**config.mk**
```make
export PLATFORM = ihp-sg13g2
export DESIGN_NAME = multi_wave_generator_flat
export DESIGN_NICKNAME = d
export VERILOG_FILES = /design/src/rtl/multi_wave_generator_if.sv /design/src/rtl/multi_wave_generator.sv /design/src/flat_wrapper.sv
export SDC_FILE = /design/constraint.sdc
export NUM_CORES = 1
export LEC_CHECK = 0
export BUFFER_PORTS_ARGS = -buffer_cell sg13g2_buf_2
export CAP_MARGIN = 0
export CORE_UTILIZATION = 56
export CTS_CLUSTER_DIAMETER = 200
export DETAILED_ROUTE_END_ITERATION = 16
export GPL_ROUTABILITY_DRIVEN = 0
export PLACE_DENSITY = 0.75
export SETUP_SLACK_MARGIN = 0.2
export SLEW_MARGIN = 25
export SYNTH_ARGS = -nofsm -noshare
export SYNTH_HDL_FRONTEND = slang
export SYNTH_SLANG_ARGS = --single-unit
```
**constraint.sdc**
```tcl
create_clock -name clk -period 4.7 [get_ports clk]
set_input_delay 0.235 -clock clk [delete_from_list [all_inputs] [get_ports clk]]
set_output_delay 0.235 -clock clk [all_outputs]
set_load 0.01 [all_outputs]
```
**src/rtl/multi_wave_generator_if.sv**
```systemverilog
// ---------------------------------------------------------------------------
// multi_wave_generator_if
//
// Configuration handshake bundle for multi_wave_generator.
//
// Signals:
//   cfg_valid  master -> slave  a new configuration is offered
//   cfg_ready  slave  -> master the generator can take a configuration
//   cfg_mode   master -> slave  waveform select (0 sine, 1 cosine, 2 full-rect,
//                               3 half-rect, 4 square, 5..7 reserved)
//   cfg_shift  master -> slave  frequency shift (0..1 are clamped to 2)
//
// Modports:
//   master  the configuration source (e.g. register block or testbench)
//   slave   the generator
// ---------------------------------------------------------------------------
interface multi_wave_generator_if;
   logic       cfg_valid;
   logic       cfg_ready;
   logic [2:0] cfg_mode;
   logic [3:0] cfg_shift;

   modport master (
      output cfg_valid,
      output cfg_mode,
      output cfg_shift,
      input  cfg_ready
   );

   modport slave (
      input  cfg_valid,
      input  cfg_mode,
      input  cfg_shift,
      output cfg_ready
   );
endinterface

```
**src/rtl/multi_wave_generator.sv**
```systemverilog
// ---------------------------------------------------------------------------
// multi_wave_generator
//
// Coupled sine/cosine oscillator with a programmable frequency shift and one
// runtime-selectable output waveform. The oscillator advances one step per
// cycle with en=1:
//     s' = s + (c >>> k)
//     c' = c - (s' >>> k)      (uses the freshly updated s')
// which is an area-preserving shear, so the orbit stays bounded and its
// angular step is roughly 2^-k radians.
//
// New mode/shift settings are taken through a valid/ready handshake into a
// single pending slot and only become active on the step that produces a
// positive-going zero crossing of the sine, so the selected waveform never
// changes shape part-way through a cycle.
//
// Ports:
//   clk           clock, all state updates on the rising edge
//   rst           synchronous active-high reset
//   en            advance the oscillator by one step this cycle
//   cfg           configuration handshake (slave side)
//   wave_out      selected waveform, unsigned, OUT_WIDTH bits
//   sin_out       signed sine state
//   cos_out       signed cosine state
//   zero_cross    one-cycle pulse when the sine goes negative -> non-negative
//   period_count  enabled steps in the last completed period (saturating)
// ---------------------------------------------------------------------------
module multi_wave_generator #(
   parameter int WIDTH       = 16,
   parameter int OUT_WIDTH   = 8,
   parameter int COS_INIT    = 30000,
   parameter int RESET_SHIFT = 6
) (
   input  logic                        clk,
   input  logic                        rst,
   input  logic                        en,
   multi_wave_generator_if.slave       cfg,
   output logic [OUT_WIDTH-1:0]        wave_out,
   output logic signed [WIDTH-1:0]     sin_out,
   output logic signed [WIDTH-1:0]     cos_out,
   output logic                        zero_cross,
   output logic [15:0]                 period_count
);

   // ------------------------------------------------------------------------
   // Waveform selection codes
   // ------------------------------------------------------------------------
   typedef enum logic [2:0] {
      MODE_SINE   = 3'd0,
      MODE_COS    = 3'd1,
      MODE_FULL   = 3'd2,
      MODE_HALF   = 3'd3,
      MODE_SQUARE = 3'd4
   } mode_t;

   localparam logic signed [WIDTH-1:0] COS_INIT_S = WIDTH'(COS_INIT);
   localparam logic signed [WIDTH-1:0] MOST_NEG   = {1'b1, {(WIDTH-1){1'b0}}};
   localparam logic signed [WIDTH-1:0] MAX_POS    = {1'b0, {(WIDTH-1){1'b1}}};
   localparam logic [OUT_WIDTH-1:0]    MID        = {1'b1, {(OUT_WIDTH-1){1'b0}}};
   localparam logic [3:0]              SHIFT_RST  = 4'(RESET_SHIFT);
   localparam logic [3:0]              SHIFT_MIN  = 4'd2;
   localparam int                      DROP_BITS  = WIDTH - OUT_WIDTH;

   // ------------------------------------------------------------------------
   // State
   // ------------------------------------------------------------------------
   logic signed [WIDTH-1:0] sin_reg;
   logic signed [WIDTH-1:0] cos_reg;
   logic [OUT_WIDTH-1:0]    wave_reg;
   logic                    zero_cross_reg;
   logic [15:0]             period_reg;
   logic [15:0]             count_reg;

   mode_t                   mode_active_reg;
   logic [3:0]              shift_active_reg;

   logic                    pend_valid_reg;
   mode_t                   pend_mode_reg;
   logic [3:0]              pend_shift_reg;

   // ------------------------------------------------------------------------
   // Next-step oscillator values
   // ------------------------------------------------------------------------
   logic signed [WIDTH-1:0] sin_next;
   logic signed [WIDTH-1:0] cos_next;
   logic                    crossing;

   always_comb begin
      sin_next = sin_reg + (cos_reg >>> shift_active_reg);
      cos_next = cos_reg - (sin_next >>> shift_active_reg);
      // Sign bit falling from 1 to 0 marks a negative -> non-negative step.
      crossing = sin_reg[WIDTH-1] & ~sin_next[WIDTH-1];
   end

   // ------------------------------------------------------------------------
   // Waveform shaping from the post-step values, so wave_out is registered
   // on the same edge as sin_out/cos_out and always agrees with them.
   // ------------------------------------------------------------------------
   logic signed [WIDTH-1:0] abs_sin;
   logic [OUT_WIDTH-1:0]    top_sin;
   logic [OUT_WIDTH-1:0]    top_cos;
   logic [OUT_WIDTH-1:0]    top_abs;
   logic [OUT_WIDTH-1:0]    square_bits;
   logic [OUT_WIDTH-1:0]    wave_next;

   always_comb begin
      // Negating the most negative value would wrap back to itself, so it is
      // pinned to the largest positive value instead.
      if (!sin_next[WIDTH-1]) begin
         abs_sin = sin_next;
      end else if (sin_next == MOST_NEG) begin
         abs_sin = MAX_POS;
      end else begin
         abs_sin = -sin_next;
      end

      top_sin = OUT_WIDTH'(sin_next >>> DROP_BITS);
      top_cos = OUT_WIDTH'(cos_next >>> DROP_BITS);
      top_abs = OUT_WIDTH'(abs_sin  >>> DROP_BITS);
   end

   // Square wave: every output bit follows the inverted sign of the sine.
   for (genvar gi = 0; gi < OUT_WIDTH; gi++) begin : g_square
      assign square_bits[gi] = ~sin_next[WIDTH-1];
   end

   always_comb begin
      wave_next = MID;
      case (mode_active_reg)
         // Flipping the MSB of a two's complement value adds the midpoint,
         // giving an offset-binary, monotonic 0..2M-1 code.
         MODE_SINE:   wave_next = top_sin ^ MID;
         MODE_COS:    wave_next = top_cos ^ MID;
         MODE_FULL:   wave_next = top_abs;
         MODE_HALF:   wave_next = sin_next[WIDTH-1] ? '0 : top_sin;
         MODE_SQUARE: wave_next = square_bits;
         default:     wave_next = MID;
      endcase
   end

   // ------------------------------------------------------------------------
   // Period counter helper: saturates instead of wrapping so that a stalled
   // or extremely slow oscillator reads as "at least 65535 steps".
   // ------------------------------------------------------------------------
   logic [15:0] count_inc;

   always_comb begin
      count_inc = (count_reg == 16'hFFFF) ? count_reg : count_reg + 16'd1;
   end

   // ------------------------------------------------------------------------
   // Configuration handshake
   // ------------------------------------------------------------------------
   logic       cfg_ready_int;
   logic       accept;
   logic       apply;
   logic [3:0] shift_clamped;

   always_comb begin
      // Only one pending slot; ready re-opens the cycle after it is applied.
      cfg_ready_int = ~pend_valid_reg & ~rst;
      accept        = cfg.cfg_valid & cfg_ready_int;
      // Shifts below 2 would make the recurrence step too coarse to stay a
      // well-behaved oscillator, so they are raised to 2.
      shift_clamped = (cfg.cfg_shift < SHIFT_MIN) ? SHIFT_MIN : cfg.cfg_shift;
      // Settings change only on the step that produces a crossing.
      apply         = en & crossing & pend_valid_reg;
   end

   assign cfg.cfg_ready = cfg_ready_int;

   // ------------------------------------------------------------------------
   // Sequential update
   // ------------------------------------------------------------------------
   always_ff @(posedge clk) begin
      if (rst) begin
         sin_reg          <= '0;
         cos_reg          <= COS_INIT_S;
         wave_reg         <= MID;
         zero_cross_reg   <= 1'b0;
         period_reg       <= '0;
         count_reg        <= '0;
         mode_active_reg  <= MODE_SINE;
         shift_active_reg <= SHIFT_RST;
         pend_valid_reg   <= 1'b0;
         pend_mode_reg    <= MODE_SINE;
         pend_shift_reg   <= '0;
      end else begin
         if (en) begin
            sin_reg        <= sin_next;
            cos_reg        <= cos_next;
            // wave uses the mode active before this edge, even on an apply
            // edge; the new mode shows up from the following step.
            wave_reg       <= wave_next;
            zero_cross_reg <= crossing;
            if (crossing) begin
               // This step itself belongs to the period that just closed.
               period_reg <= count_inc;
               count_reg  <= '0;
            end else begin
               count_reg  <= count_inc;
            end
         end else begin
            zero_cross_reg <= 1'b0;
         end

         // accept and apply are mutually exclusive: accept needs an empty
         // slot, apply needs a full one.
         if (apply) begin
            mode_active_reg  <= pend_mode_reg;
            shift_active_reg <= pend_shift_reg;
            pend_valid_reg   <= 1'b0;
         end else if (accept) begin
            pend_valid_reg   <= 1'b1;
            pend_mode_reg    <= mode_t'(cfg.cfg_mode);
            pend_shift_reg   <= shift_clamped;
         end
      end
   end

   // ------------------------------------------------------------------------
   // Outputs
   // ------------------------------------------------------------------------
   assign sin_out      = sin_reg;
   assign cos_out      = cos_reg;
   assign wave_out     = wave_reg;
   assign zero_cross   = zero_cross_reg;
   assign period_count = period_reg;

endmodule

```
**src/flat_wrapper.sv**
```systemverilog
// flat-port wrapper written by rule: the top's interface ports become plain ports
module multi_wave_generator_flat 
#(
   parameter int WIDTH       = 16,
   parameter int OUT_WIDTH   = 8,
   parameter int COS_INIT    = 30000,
   parameter int RESET_SHIFT = 6
)
  (clk, rst, en, wave_out, sin_out, cos_out, zero_cross, period_count, cfg_cfg_valid, cfg_cfg_mode, cfg_cfg_shift, cfg_cfg_ready);
  multi_wave_generator_if cfg_i ();
  input  logic clk;
  input  logic rst;
  input  logic en;
  output logic [OUT_WIDTH-1:0] wave_out;
  output logic signed [WIDTH-1:0] sin_out;
  output logic signed [WIDTH-1:0] cos_out;
  output logic zero_cross;
  output logic [15:0] period_count;
  input wire logic [$bits(cfg_i.cfg_valid)-1:0] cfg_cfg_valid;
  input wire logic [$bits(cfg_i.cfg_mode)-1:0] cfg_cfg_mode;
  input wire logic [$bits(cfg_i.cfg_shift)-1:0] cfg_cfg_shift;
  output wire logic [$bits(cfg_i.cfg_ready)-1:0] cfg_cfg_ready;
  assign cfg_i.cfg_valid = cfg_cfg_valid;
  assign cfg_i.cfg_mode = cfg_cfg_mode;
  assign cfg_i.cfg_shift = cfg_cfg_shift;
  assign cfg_cfg_ready = cfg_i.cfg_ready;
  multi_wave_generator #(.WIDTH(WIDTH), .OUT_WIDTH(OUT_WIDTH), .COS_INIT(COS_INIT), .RESET_SHIFT(RESET_SHIFT)) u_core (.clk(clk), .rst(rst), .en(en), .cfg(cfg_i), .wave_out(wave_out), .sin_out(sin_out), .cos_out(cos_out), .zero_cross(zero_cross), .period_count(period_count));
endmodule
```
Word-level counts from Yosys, hierarchy flattened
Cells that the tools add are included.
W data, S select, Z words.
{ "word_totals": {"out_inout_bits": 58, "wordCells": 47, "ff_bits": 88, "inputBits": 11} }
{ "op_classes": {"n_shift": 2, "n_lt_le_gt_ge": 1, "n_addsub": 4, "n_bitwise": 11, "n_reduce_logical": 5, "eq_ne": 6, "mux": 7} }
{ "op_table": {"columns": ["cell", "count"], "rows": [
  ["$mux W16", 4],
  ["$pmux W8 S5", 1],
  ["$eq A16 B16 Y1 const B", 2],
  ["$sshr A16 B4 Y16", 2],
  ["$add A16 B1 Y16 const B", 1],
  ["$add A16 B16 Y16", 1],
  ["$neg A16 Y16", 1],
  ["$sub A16 B16 Y16", 1],
  ["$mux W7", 1],
  ["$eq A3 B2 Y1 const B", 2],
  ["$not A1 Y1", 6],
  ["$and A1 B1 Y1", 5],
  ["$lt A4 B2 Y1 const B", 1],
  ["$mux W4", 1],
  ["$reduce_and A2 Y1", 2],
  ["$reduce_or A2 Y1", 2],
  ["$eq A3 B1 Y1 const B", 1],
  ["$eq A3 B3 Y1 const B", 1],
  ["$logic_not A3 Y1", 1]
]} }

Depth between registers and ports, before layout
Gate-level depths: netlist of run 1.
{ "depth": {"ltp_word": 8, "mapped_depth": 32, "mapped_depth_nobuf": 22} }

Worst setup path after synthesis of run 1
No wires, ideal clock.
{ "synth_timing": {"path_kind": "register -> register", "start": "register u_core.shift_active_reg[1]", "end": "register u_core.cos_reg[14] (netlist: u_core.cos_out[14])", "setup_ps": 123, "synth_period_minus_slack_ps": 3983, "path_buffers": 6, "t_required_ps": 4577, "slack_ps": 717, "t_arrival_ps": 3860, "stages_incl_launch_ff": 29, "cell_sequence": "dfrbpq_1 > buf_16 > mux2_1 > buf_4 > mux4_1 > a22oi_1 > buf_2 > and2_1 > buf_1 > or3_1 > buf_2 > a21o_2 > o21ai_1 > mux2_2 > xor2_1 > buf_4 > mux4_1 > mux4_1 > a221oi_1 > nand4_1 > and4_1 > a221oi_1 > nand2_2 > o21ai_1 > nor4_2 > nor2b_2 > xor2_1 > and4_1 > a21oi_1"} }
{ "synth_between": {"elab_chain_cells": 4} }
{ "synth_rtl": {"columns": ["item", "line", "rtl"], "rows": [
  ["start: declaration", "multi_wave_generator.sv:75", "logic [3:0] shift_active_reg;"],
  ["start signal: assignment", "multi_wave_generator.sv:211", "shift_active_reg <= pend_shift_reg;"],
  ["$sshr A16 B4 Y16", "multi_wave_generator.sv:89", "sin_next = sin_reg + (cos_reg >>> shift_active_reg);"],
  ["$add A16 B16 Y16", "multi_wave_generator.sv:89", null],
  ["$sshr A16 B4 Y16 (*)", "multi_wave_generator.sv:90", "cos_next = cos_reg - (sin_next >>> shift_active_reg);"],
  ["$sub A16 B16 Y16 (*)", "multi_wave_generator.sv:90", null],
  ["end signal: assignment", "multi_wave_generator.sv:191", "cos_reg <= cos_next;"],
  ["end: declaration", "multi_wave_generator.sv:68", "logic signed [WIDTH-1:0] cos_reg;"]
]} }
Every way passes the cells marked *; elsewhere a longest branch is shown, timed or not.
A chain may end at the register's enable or synchronous reset.

Worst setup path after layout of run 1
{ "layout_timing": {"start": "register u_core.shift_active_reg[1]", "end": "register u_core.cos_reg[13] (netlist: u_core.cos_out[13])"} }
The elaborated chain is that of the path after synthesis.

==> results of run 1 <==
-- power by group through the flow --
stage	sequential (mW)	clock (mW)	combinational, mW
after floorplan	1.20	0	1.38
after global placement	1.23	0	1.81
after detailed placement	1.23	0	1.82
after CTS	1.22	0.775	1.86
after global routing	1.24	0.808	2.16
final	1.22	0.761	2.00
-- routing by layer --
metal	GRT usage (%)	up-vias
Metal4	0.9399	11
Metal2	29.73	4277
Metal3	17.74	513
Metal1	-	4677
Metal5	0.08403	-
-- repair_timing --
| action | in CTS | in global routing |
|---|---|---|
| resized for setup | 2 | 39 |
| setup buffers | 11 | 48 |
| pin swaps | 7 | 38 |
| endpoints found under the setup margin | 6 | 15 |
-- worst register-to-register path: stages (launching register included) --
cell and delay, ns:
dfrbpq_2 0.26, buf_4 0.15, buf_2 0.13, mux2_1 0.14, o21ai_1 0.09, or4_1 0.26
and2_2 0.17, a221oi_1 0.20, nand2_1 0.09, o21ai_1 0.19, mux2_2 0.20, buf_2 0.13
inv_1 0.06, mux4_1 0.24, o21ai_1 0.21, nand3_1 0.20, and4_1 0.14, o21ai_1 0.16
nand4_1 0.22, nand4_1 0.10, nand3_1 0.17, buf_1 0.12, nor3_2 0.12, nor2b_1 0.08
or4_2 0.24, a21o_1 0.13, nand3_1 0.04
-- final timing paths --
path	endpoint	startpoint
worst min-delay path	u_core.pend_shift_reg[0]	cfg_cfg_shift[0]
worst min register to register	u_core.mode_active_reg[0]	u_core.pend_mode_reg[0]
worst max-delay path	u_core.cos_out[13]	u_core.shift_active_reg[1]
worst max register to register	u_core.cos_out[13]	u_core.shift_active_reg[1]
-- through the flow --
stage / std cells / setup slack [ns]
2_1_floorplan: 1296 / 0.7168
3_3_place_gp: 1352 / 0.2481
3_5_place_dp: 1352 / 0.1517
4_1_cts: 1388 / 0.2138
5_1_grt: 1436 / 0.1531
6_report: 1436 / 0.3453
-- cell type report --
cell class	count	area, µm²	area share (%)
inverters	37	203.2	1.109
repair buffers	243	1994	10.88
tie cells	88	638.7	3.486
clock buffers	17	749.3	4.090
flip-flops and latches	88	4318	23.57
multi-input cells	955	10370	56.63
clock inverters	8	43.55	0.2377
-- cell usage in the layout, fill, tap and decap left out, types with 26 or more instances in the layout --
cell / n
tiehi: 88
inv_1: 44
and2_1: 51
a22oi_1: 26
a21oi_1: 120
dfrbpq_1: 84
nor2_1: 147
o21ai_1: 82
nor3_1: 47
mux2_1: 34
nand2_1: 105
buf_1: 150
xnor2_1: 50
a221oi_1: 36
buf_2: 85
nand3_1: 43
-- cell families after synthesis --
logic type      share of synthesized area (%)
compound gates                          18.74
xor+xnor                                5.885
buf+inv                                 8.647
flops                                   26.89
mux                                     10.62
other cells                           0.04527
simple gates                            29.18
==> results.cfg, run 1 <==
[run_status]
status = complete, but fails checks
violations = fanout limit

[min_path]
hp-class = in -> reg
holdPathStages = 3

[timing]
final_max_slew_viol_count = 0
rsz0062_at_grt = no
hold_ws_ns = 0.1132
period_share_pct = 92.65
slew_headroom_pct = 85.57
max_freq_ghz = 0.2296
fin_skew_ns = 0.01067
hold_viol_final = 0
tns_ns = 0
setup_violations = 0
tightest_slew_ns = 0.3617
drv_fanout = 1
period_needed_ns = 4.355

[critical_path]
critPathLaunchType = flop
cp_max_fo = 8
cp_top_family = simple AND/OR/NAND/NOR gates
required_ns = 4.88
crit_path_frequent_cell = o21ai_1
arrival_ns = 4.53
reg2reg_depth = 26
worstPathBufferInverterCount = 5
max_stage_delay_ns = 0.26
worst-r2r-setup-slack_ns = 0.35
cp.depth = 26
crit_path_top_delay_cell = dfrbpq_2
worstSetupPathType = reg -> reg
endpoint_kind = flop

[power_and_ir_drop]
power_frac_seq_pct = 30.7
p_int_mw = 2.495
ir_drop_mv = 5.464
comb_power_share_pct = 50.2
pwr-share-clk_pct = 19.1
power_density_mw_per_mm2 = 217.5
netSwitchingFraction_pct = 37.37
p_sw_mw = 1.490
total_power_mw = 3.986
power_leakage_nw = 696.8

[global_routing]
grt_usage_pct = 11.77
grt_max_degree = 17
grt_overflow = 0
grt_pass1_wl_mm = 57.44
grt_pass1_vias = 8722
antenna_found_initial = 0

[synth]
ys_ff_latch = 88
ys_seq_area_share_pct = 26.89
netlist.top_cell.by_area = dfrbpq_1
synth_top_area_share_pct = 26.89
ys_top_cells_by_area = dfrbpq_1, a21oi_1, nor2_1
netlist_area_mm2 = 0.01603
ys_warn_count = 1
synthFlopType = dfrbpq_1
netlist-cell-type-count = 41
syn_inst = 1209
synth.most_common_cell = nor2_1
yosys-top-cells-count = nor2_1, a21oi_1, nand2_1, buf_1, dfrbpq_1
syn_area_per_cell_um2 = 13.26

[clock_network]
clock_path_buffers = 2
clock_latency_ns = 0.31
cts_tree = done
numCtsBuffers = 17
cts_max_level = 4
hold_buffers = 0
clock_sinks = 88
clkTransAtPathRegs_ns = 0.03
cts-root-buf = buf_8

[job]
maxCapViolations = 0

[finish]
fillerInstances = 1498
utilization_pct = 65.38
diodes = 0
nets = 1441
synthToLayoutAreaGrowth_pct = 14.28
drive_gt1_share_pct = 10.38
final_area_mm2 = 0.01832

[drt]
wl_metal3_mm = 16.09
drc = 0
top_layer = Metal5
drt-metal2-wl_mm = 18.50
routedWlPerCell_um = 26.53
route.metal4.wl_mm = 3.366
vias_per_cell = 6.600
routed_wl_mm = 38.10
drtPass1Iterations = 6
first_iter_violations = 851
ant_nets = 0
vias = 9478

[floorplanning]
die_w_um = 204.2
core_area_mm2 = 0.02802
tap_cells = 0
initial_core_util_pct = 57.21
die-area_mm2 = 0.04170
die_h_um = 204.2
pin_count = 69
num_rows = 44

[place]
dpl_cell_area_mm2 = 0.01694
dp_hpwl_mm = 30.06
port_buffers = 68
(Power assumes the default switching activity.)
==> run 2, diff against run 1 <==
--- a/config.mk
+++ b/config.mk
@@ -7,11 +7,13 @@
 export LEC_CHECK = 0
 export BUFFER_PORTS_ARGS = -buffer_cell sg13g2_buf_2
 export CAP_MARGIN = 0
-export CORE_UTILIZATION = 56
+export CELL_PAD_IN_SITES_DETAIL_PLACEMENT = 1
+export CELL_PAD_IN_SITES_GLOBAL_PLACEMENT = 2
+export CORE_UTILIZATION = 36
 export CTS_CLUSTER_DIAMETER = 200
 export DETAILED_ROUTE_END_ITERATION = 16
 export GPL_ROUTABILITY_DRIVEN = 0
-export PLACE_DENSITY = 0.75
+export PLACE_DENSITY_LB_ADDON = 0.1
 export SETUP_SLACK_MARGIN = 0.2
 export SLEW_MARGIN = 25
 export SYNTH_ARGS = -nofsm -noshare
==> constraint.sdc (replaced) <==
create_clock -name clk -period 3.9 [get_ports clk]
set_input_delay 0.195 -clock clk [delete_from_list [all_inputs] [get_ports clk]]
set_output_delay 0.195 -clock clk [all_outputs]
set_load 0.01 [all_outputs]
==> results.cfg, run 2 (same netlist as run 1, synthesis figures left out) <==
[run_status]
status = complete, but fails checks
violations = fanout limit, setup timing

[finish]
nets = 1881
multi_input_area_mm2 = 0.01056
drive_gt1_share_pct = 15.94
synthToLayoutAreaGrowth_pct = 38.37
final_cells = 1876
diodes = 0
final_common_cell = buf_1
final_cell_mix = buf_1, buf_2, nor2_1, a21oi_1, nand2_1
fillerInstances = 3358
area.sequential_mm2 = 0.004326

[drt]
wl_metal3_mm = 21.85
ant_nets = 0
vias = 11350
drtPass1Iterations = 5
drc = 0
first_iter_violations = 806
route.metal4.wl_mm = 3.112
drt-metal2-wl_mm = 29.58
routedWlPerCell_um = 29.10
vias_per_cell = 6.049
routed_wl_mm = 54.60

[timing]
max_freq_ghz = 0.2145
period_needed_ns = 4.662
drv_fanout = 1
setup_violations = 23
tightest_slew_ns = 0.3596
slew_headroom_pct = 85.66
final_max_slew_viol_count = 0
period_share_pct = 119.5
hold_viol_final = 0
fin_skew_ns = 0.01912
hold_ws_ns = 0.09054
tns_ns = -15.01
rsz0062_at_grt = yes
setup_ws_ns = -0.7620

[clock_network]
clock_path_buffers = 2
cts_tree = done
cts-root-buf = buf_8
numCtsBuffers = 17
clock_latency_ns = 0.31
cts_max_level = 4
clock_sinks = 88
hold_buffers = 0
clkTransAtPathRegs_ns = 0.03

[global_routing]
grt_max_degree = 17
metal3_usage_pct = 16.48
antenna_found_initial = 0
busiest_layer = Metal2
grt_pass1_wl_mm = 80.65
grt.metal2_usage_pct = 30.74
grt_overflow = 0
grt_use_metal4_pct = 0.4093
grt_usage_pct = 11.50
grt_pass1_vias = 11250

[critical_path]
crit_path_frequent_cell = buf_2
critPathLaunchType = flop
reg2reg_depth = 37
required_ns = 4.09
worstSetupPathType = reg -> reg
endpoint_kind = flop
worst-r2r-setup-slack_ns = -0.76
arrival_ns = 4.85
cp_max_fo = 8
max_stage_delay_ns = 0.25
crit_path_top_delay_cell = dfrbpq_2

[power_and_ir_drop]
p_int_mw = 3.760
power_leakage_nw = 1267
pwr-share-clk_pct = 15.5
comb_power_share_pct = 60.8
netSwitchingFraction_pct = 38.96
power_density_mw_per_mm2 = 277.8
ir_drop_mv = 7.653
p_sw_mw = 2.401
power_frac_seq_pct = 23.7

[place]
dp_hpwl_mm = 41.20
port_buffers = 68
dpl.cell_count = 1671

[floorplanning]
pin_count = 69
tap_cells = 0
die_h_um = 246.0
core_area_mm2 = 0.04381
die_w_um = 246.0
initial_core_util_pct = 36.60
num_rows = 55
die-area_mm2 = 0.06053

[min_path]
hp-class = in -> reg
holdPathStages = 2

[job]
maxCapViolations = 0
-- run 2: cell types whose count changed in the layout (fill, tap and decap cells not counted), sizes merged --
| cell | delta |
|---|---|
| buf | +440 |
-- run 2: final cells by class --
cell class | count | area share, %
multi-input cells | 955 | 47.60
flip-flops and latches | 88 | 19.50
inverters | 37 | 0.9488
repair buffers | 683 | 25.49
clock inverters | 8 | 0.1963
clock buffers | 17 | 3.378
tie cells | 88 | 2.879
-- run 2: repair_timing --
action / in CTS / in global routing
gates resized for setup: 41 / 89
pin swaps: 69 / 68
setup buffers: 125 / 55
setup endpoints to repair: 18 / 24
hold endpoints to repair: 0 / 0
-- run 2: final timing paths --
| path | from | end |
|---|---|---|
| worst max-delay path | u_core.shift_active_reg[1] | u_core.cos_out[13] |
| worst min-delay path | cfg_cfg_mode[0] | u_core.pend_mode_reg[0] |
| worst max register to register | u_core.shift_active_reg[1] | u_core.cos_out[13] |
| worst min register to register | u_core.pend_shift_reg[3] | u_core.shift_active_reg[3] |
-- run 2: worst max-delay path: cells and delay by family, from the launching register on --
| kind | cells | cell delay (ns) |
|---|---|---|
| buffers and inverters | 15 | 1.52 |
| AO/OA/AOI/OAI | 10 | 1.48 |
| AND/OR/NAND/NOR | 10 | 0.86 |
| multiplexers | 2 | 0.45 |
| flip-flops | 1 | 0.25 |
-- run 2: per-stage QoR --
step / area, µm² / setup WS, ns / power, mW / utilization [%]
floorplan: 16690 / 0.007619 / 3.127 / -
detailed placement: 19540 / -0.4399 / 4.334 / 44.61
global placement: 19540 / -0.3897 / 4.284 / 44.61
finish: 22180 / -0.7620 / 6.162 / 50.64
CTS: 21400 / -0.3251 / 5.668 / 48.85
global route: 22180 / -0.9589 / 6.526 / 50.64
-- run 2: metal layers --
metal | vias up | part of all wire (%)
Metal4 | 5 | 5.7
Metal3 | 412 | 40
Metal2 | 5363 | 54
Metal1 | 5567 | -
Metal5 | - | 0.11
-- run 2: power by group through the flow --
stage / clock network [mW] / registers [mW] / logic [mW]
global route: 1.02 / 1.47 / 4.04
floorplan: 0 / 1.45 / 1.68
CTS: 0.977 / 1.46 / 3.23
finish: 0.953 / 1.46 / 3.75
global placement: 0 / 1.47 / 2.82
detailed placement: 0 / 1.47 / 2.87
==> run 3, diff against run 2 <==
--- a/config.mk
+++ b/config.mk
@@ -9,12 +9,13 @@
 export CAP_MARGIN = 0
 export CELL_PAD_IN_SITES_DETAIL_PLACEMENT = 1
 export CELL_PAD_IN_SITES_GLOBAL_PLACEMENT = 2
-export CORE_UTILIZATION = 36
+export CORE_UTILIZATION = 32
 export CTS_CLUSTER_DIAMETER = 200
 export DETAILED_ROUTE_END_ITERATION = 16
 export GPL_ROUTABILITY_DRIVEN = 0
-export PLACE_DENSITY_LB_ADDON = 0.1
+export PLACE_DENSITY_LB_ADDON = 0.05
 export SETUP_SLACK_MARGIN = 0.2
+export SKIP_CTS_REPAIR_TIMING = 1
 export SLEW_MARGIN = 25
 export SYNTH_ARGS = -nofsm -noshare
 export SYNTH_HDL_FRONTEND = slang
==> results.cfg, run 3 (same netlist as run 1, synthesis figures left out) <==
[clock_network]
cts-root-buf = buf_8
clock_path_buffers = 2
clock_latency_ns = 0.32
numCtsBuffers = 17
clock_sinks = 88
cts_tree = done
clkTransAtPathRegs_ns = 0.03
cts_max_level = 4

[finish]
fillerInstances = 3704
final_area_mm2 = 0.02074
synthToLayoutAreaGrowth_pct = 29.36
drive_gt1_share_pct = 12.30
final_common_cell = buf_1
nets = 1737
utilization_pct = 42.38
diodes = 0
final_cells = 1732
final_cell_mix = buf_1, nor2_1, buf_2, a21oi_1, nand2_1

[timing]
period_share_pct = 110.7
fin_skew_ns = 0.02735
period_needed_ns = 4.317
tightest_slew_ns = 0.3199
tns_ns = -5.116
setup_ws_ns = -0.4174
hold_viol_final = 0
final_max_slew_viol_count = 0
drv_fanout = 1
slew_headroom_pct = 87.24
max_freq_ghz = 0.2316
setup_violations = 16
rsz0062_at_grt = yes

[power_and_ir_drop]
power_frac_seq_pct = 26.5
pwr-share-clk_pct = 17.8
power_density_mw_per_mm2 = 265.6
p_int_mw = 3.363
ir_drop_mv = 8.510
netSwitchingFraction_pct = 38.92
p_sw_mw = 2.144
comb_power_share_pct = 55.7
power_leakage_nw = 1692

[drt]
routedWlPerCell_um = 29.68
vias_per_cell = 5.958
first_iter_violations = 607
routed_wl_mm = 51.40
vias = 10320
drtPass1Iterations = 4
drc = 0
ant_nets = 0

[critical_path]
arrival_ns = 4.51
worstPathBufferInverterCount = 7
cp_max_fo = 7
cp_top_family = compound AO/OA/AOI/OAI gates
max_stage_delay_ns = 0.26
endpoint_kind = flop
required_ns = 4.09
critPathLaunchType = flop
crit_path_frequent_cell = buf_2
cp.depth = 29
worstSetupPathType = reg -> reg
crit_path_top_delay_cell = mux4_1
reg2reg_depth = 29

[floorplanning]
num_rows = 58
die_h_um = 258.8
pin_count = 69
initial_core_util_pct = 32.76
die-area_mm2 = 0.06699
tap_cells = 0
die_w_um = 258.8
core_area_mm2 = 0.04893

[place]
port_buffers = 68
dp_hpwl_mm = 42.40
dpl_cell_area_mm2 = 0.01949
detailedPlace.worstSlack_ns = -0.6079
dpl.cell_count = 1669

[job]
maxCapViolations = 0

[global_routing]
grt_pass1_vias = 10560
grt_max_degree = 17
grt_pass1_wl_mm = 76.31
grt_overflow = 0
antenna_found_initial = 0
grt_usage_pct = 10.05

[run_status]
status = complete, but fails checks
violations = fanout limit, setup timing

[min_path]
holdPathStages = 2
hp-class = in -> reg
-- run 3: changes by cell type in the layout (fill, tap and decap cells not counted), moves of 4 or more --
cell      change
buf_1        -87
nand2_2       -4
buf_8         -7
buf_2        -39
a21oi_1       +6
a21oi_2       -6
nand2_1       +4
dfrbpq_2      -7
buf_4        -10
dfrbpq_1      +7
-- run 3: final timing paths --
check,startpoint,end,slack (ns)
max,u_core.shift_active_reg[1],u_core.wave_out[4],-0.42
min,cfg_cfg_mode[1],u_core.pend_mode_reg[1],0.09
max reg2reg,u_core.shift_active_reg[1],u_core.wave_out[4],-0.42
min reg2reg,u_core.pend_shift_reg[0],u_core.pend_shift_reg[0],0.30
-- run 3: final cells by class --
| class | instances | area [µm²] | area share, % |
|---|---|---|---|
| Sequential cell | 88 | 4313 | 20.80 |
| Inverter | 37 | 201.4 | 0.9711 |
| Clock inverter | 8 | 43.55 | 0.2100 |
| Multi-Input combinational cell | 955 | 10480 | 50.52 |
| Timing Repair Buffer | 539 | 4315 | 20.80 |
| Clock buffer | 17 | 749.3 | 3.613 |
| Tie cell | 88 | 638.7 | 3.080 |
-- run 3: metrics by stage --
| step | total power [mW] | hold WS [ns] |
|---|---|---|
| after global placement | 4.333 | 0.2839 |
| final | 5.508 | 0.08527 |
| after CTS | 5.376 | 0.05393 |
| after floorplan | 3.127 | 0.2662 |
| after detailed placement | 4.361 | 0.2859 |
| after global routing | 5.902 | 0.03586 |
-- run 3: power by group through the flow --
stage	Clock [mW]	Sequential, mW	Combinational (mW)
2_1_floorplan	0	1.45	1.68
3_3_place_gp	0	1.48	2.86
3_5_place_dp	0	1.48	2.88
4_1_cts	1.01	1.47	2.90
5_1_grt	1.05	1.48	3.38
6_report	0.978	1.46	3.07
-- run 3: metal layers --
| metal | global-route usage (%) | routed length, µm | up-vias |
|---|---|---|---|
| Metal2 | 25.84 | 28670 | 4856 |
| Metal1 | - | - | 5285 |
| Metal5 | 0 | 0 | - |
| Metal3 | 15.26 | 21600 | 179 |
| Metal4 | 0.1354 | 1123 | 0 |
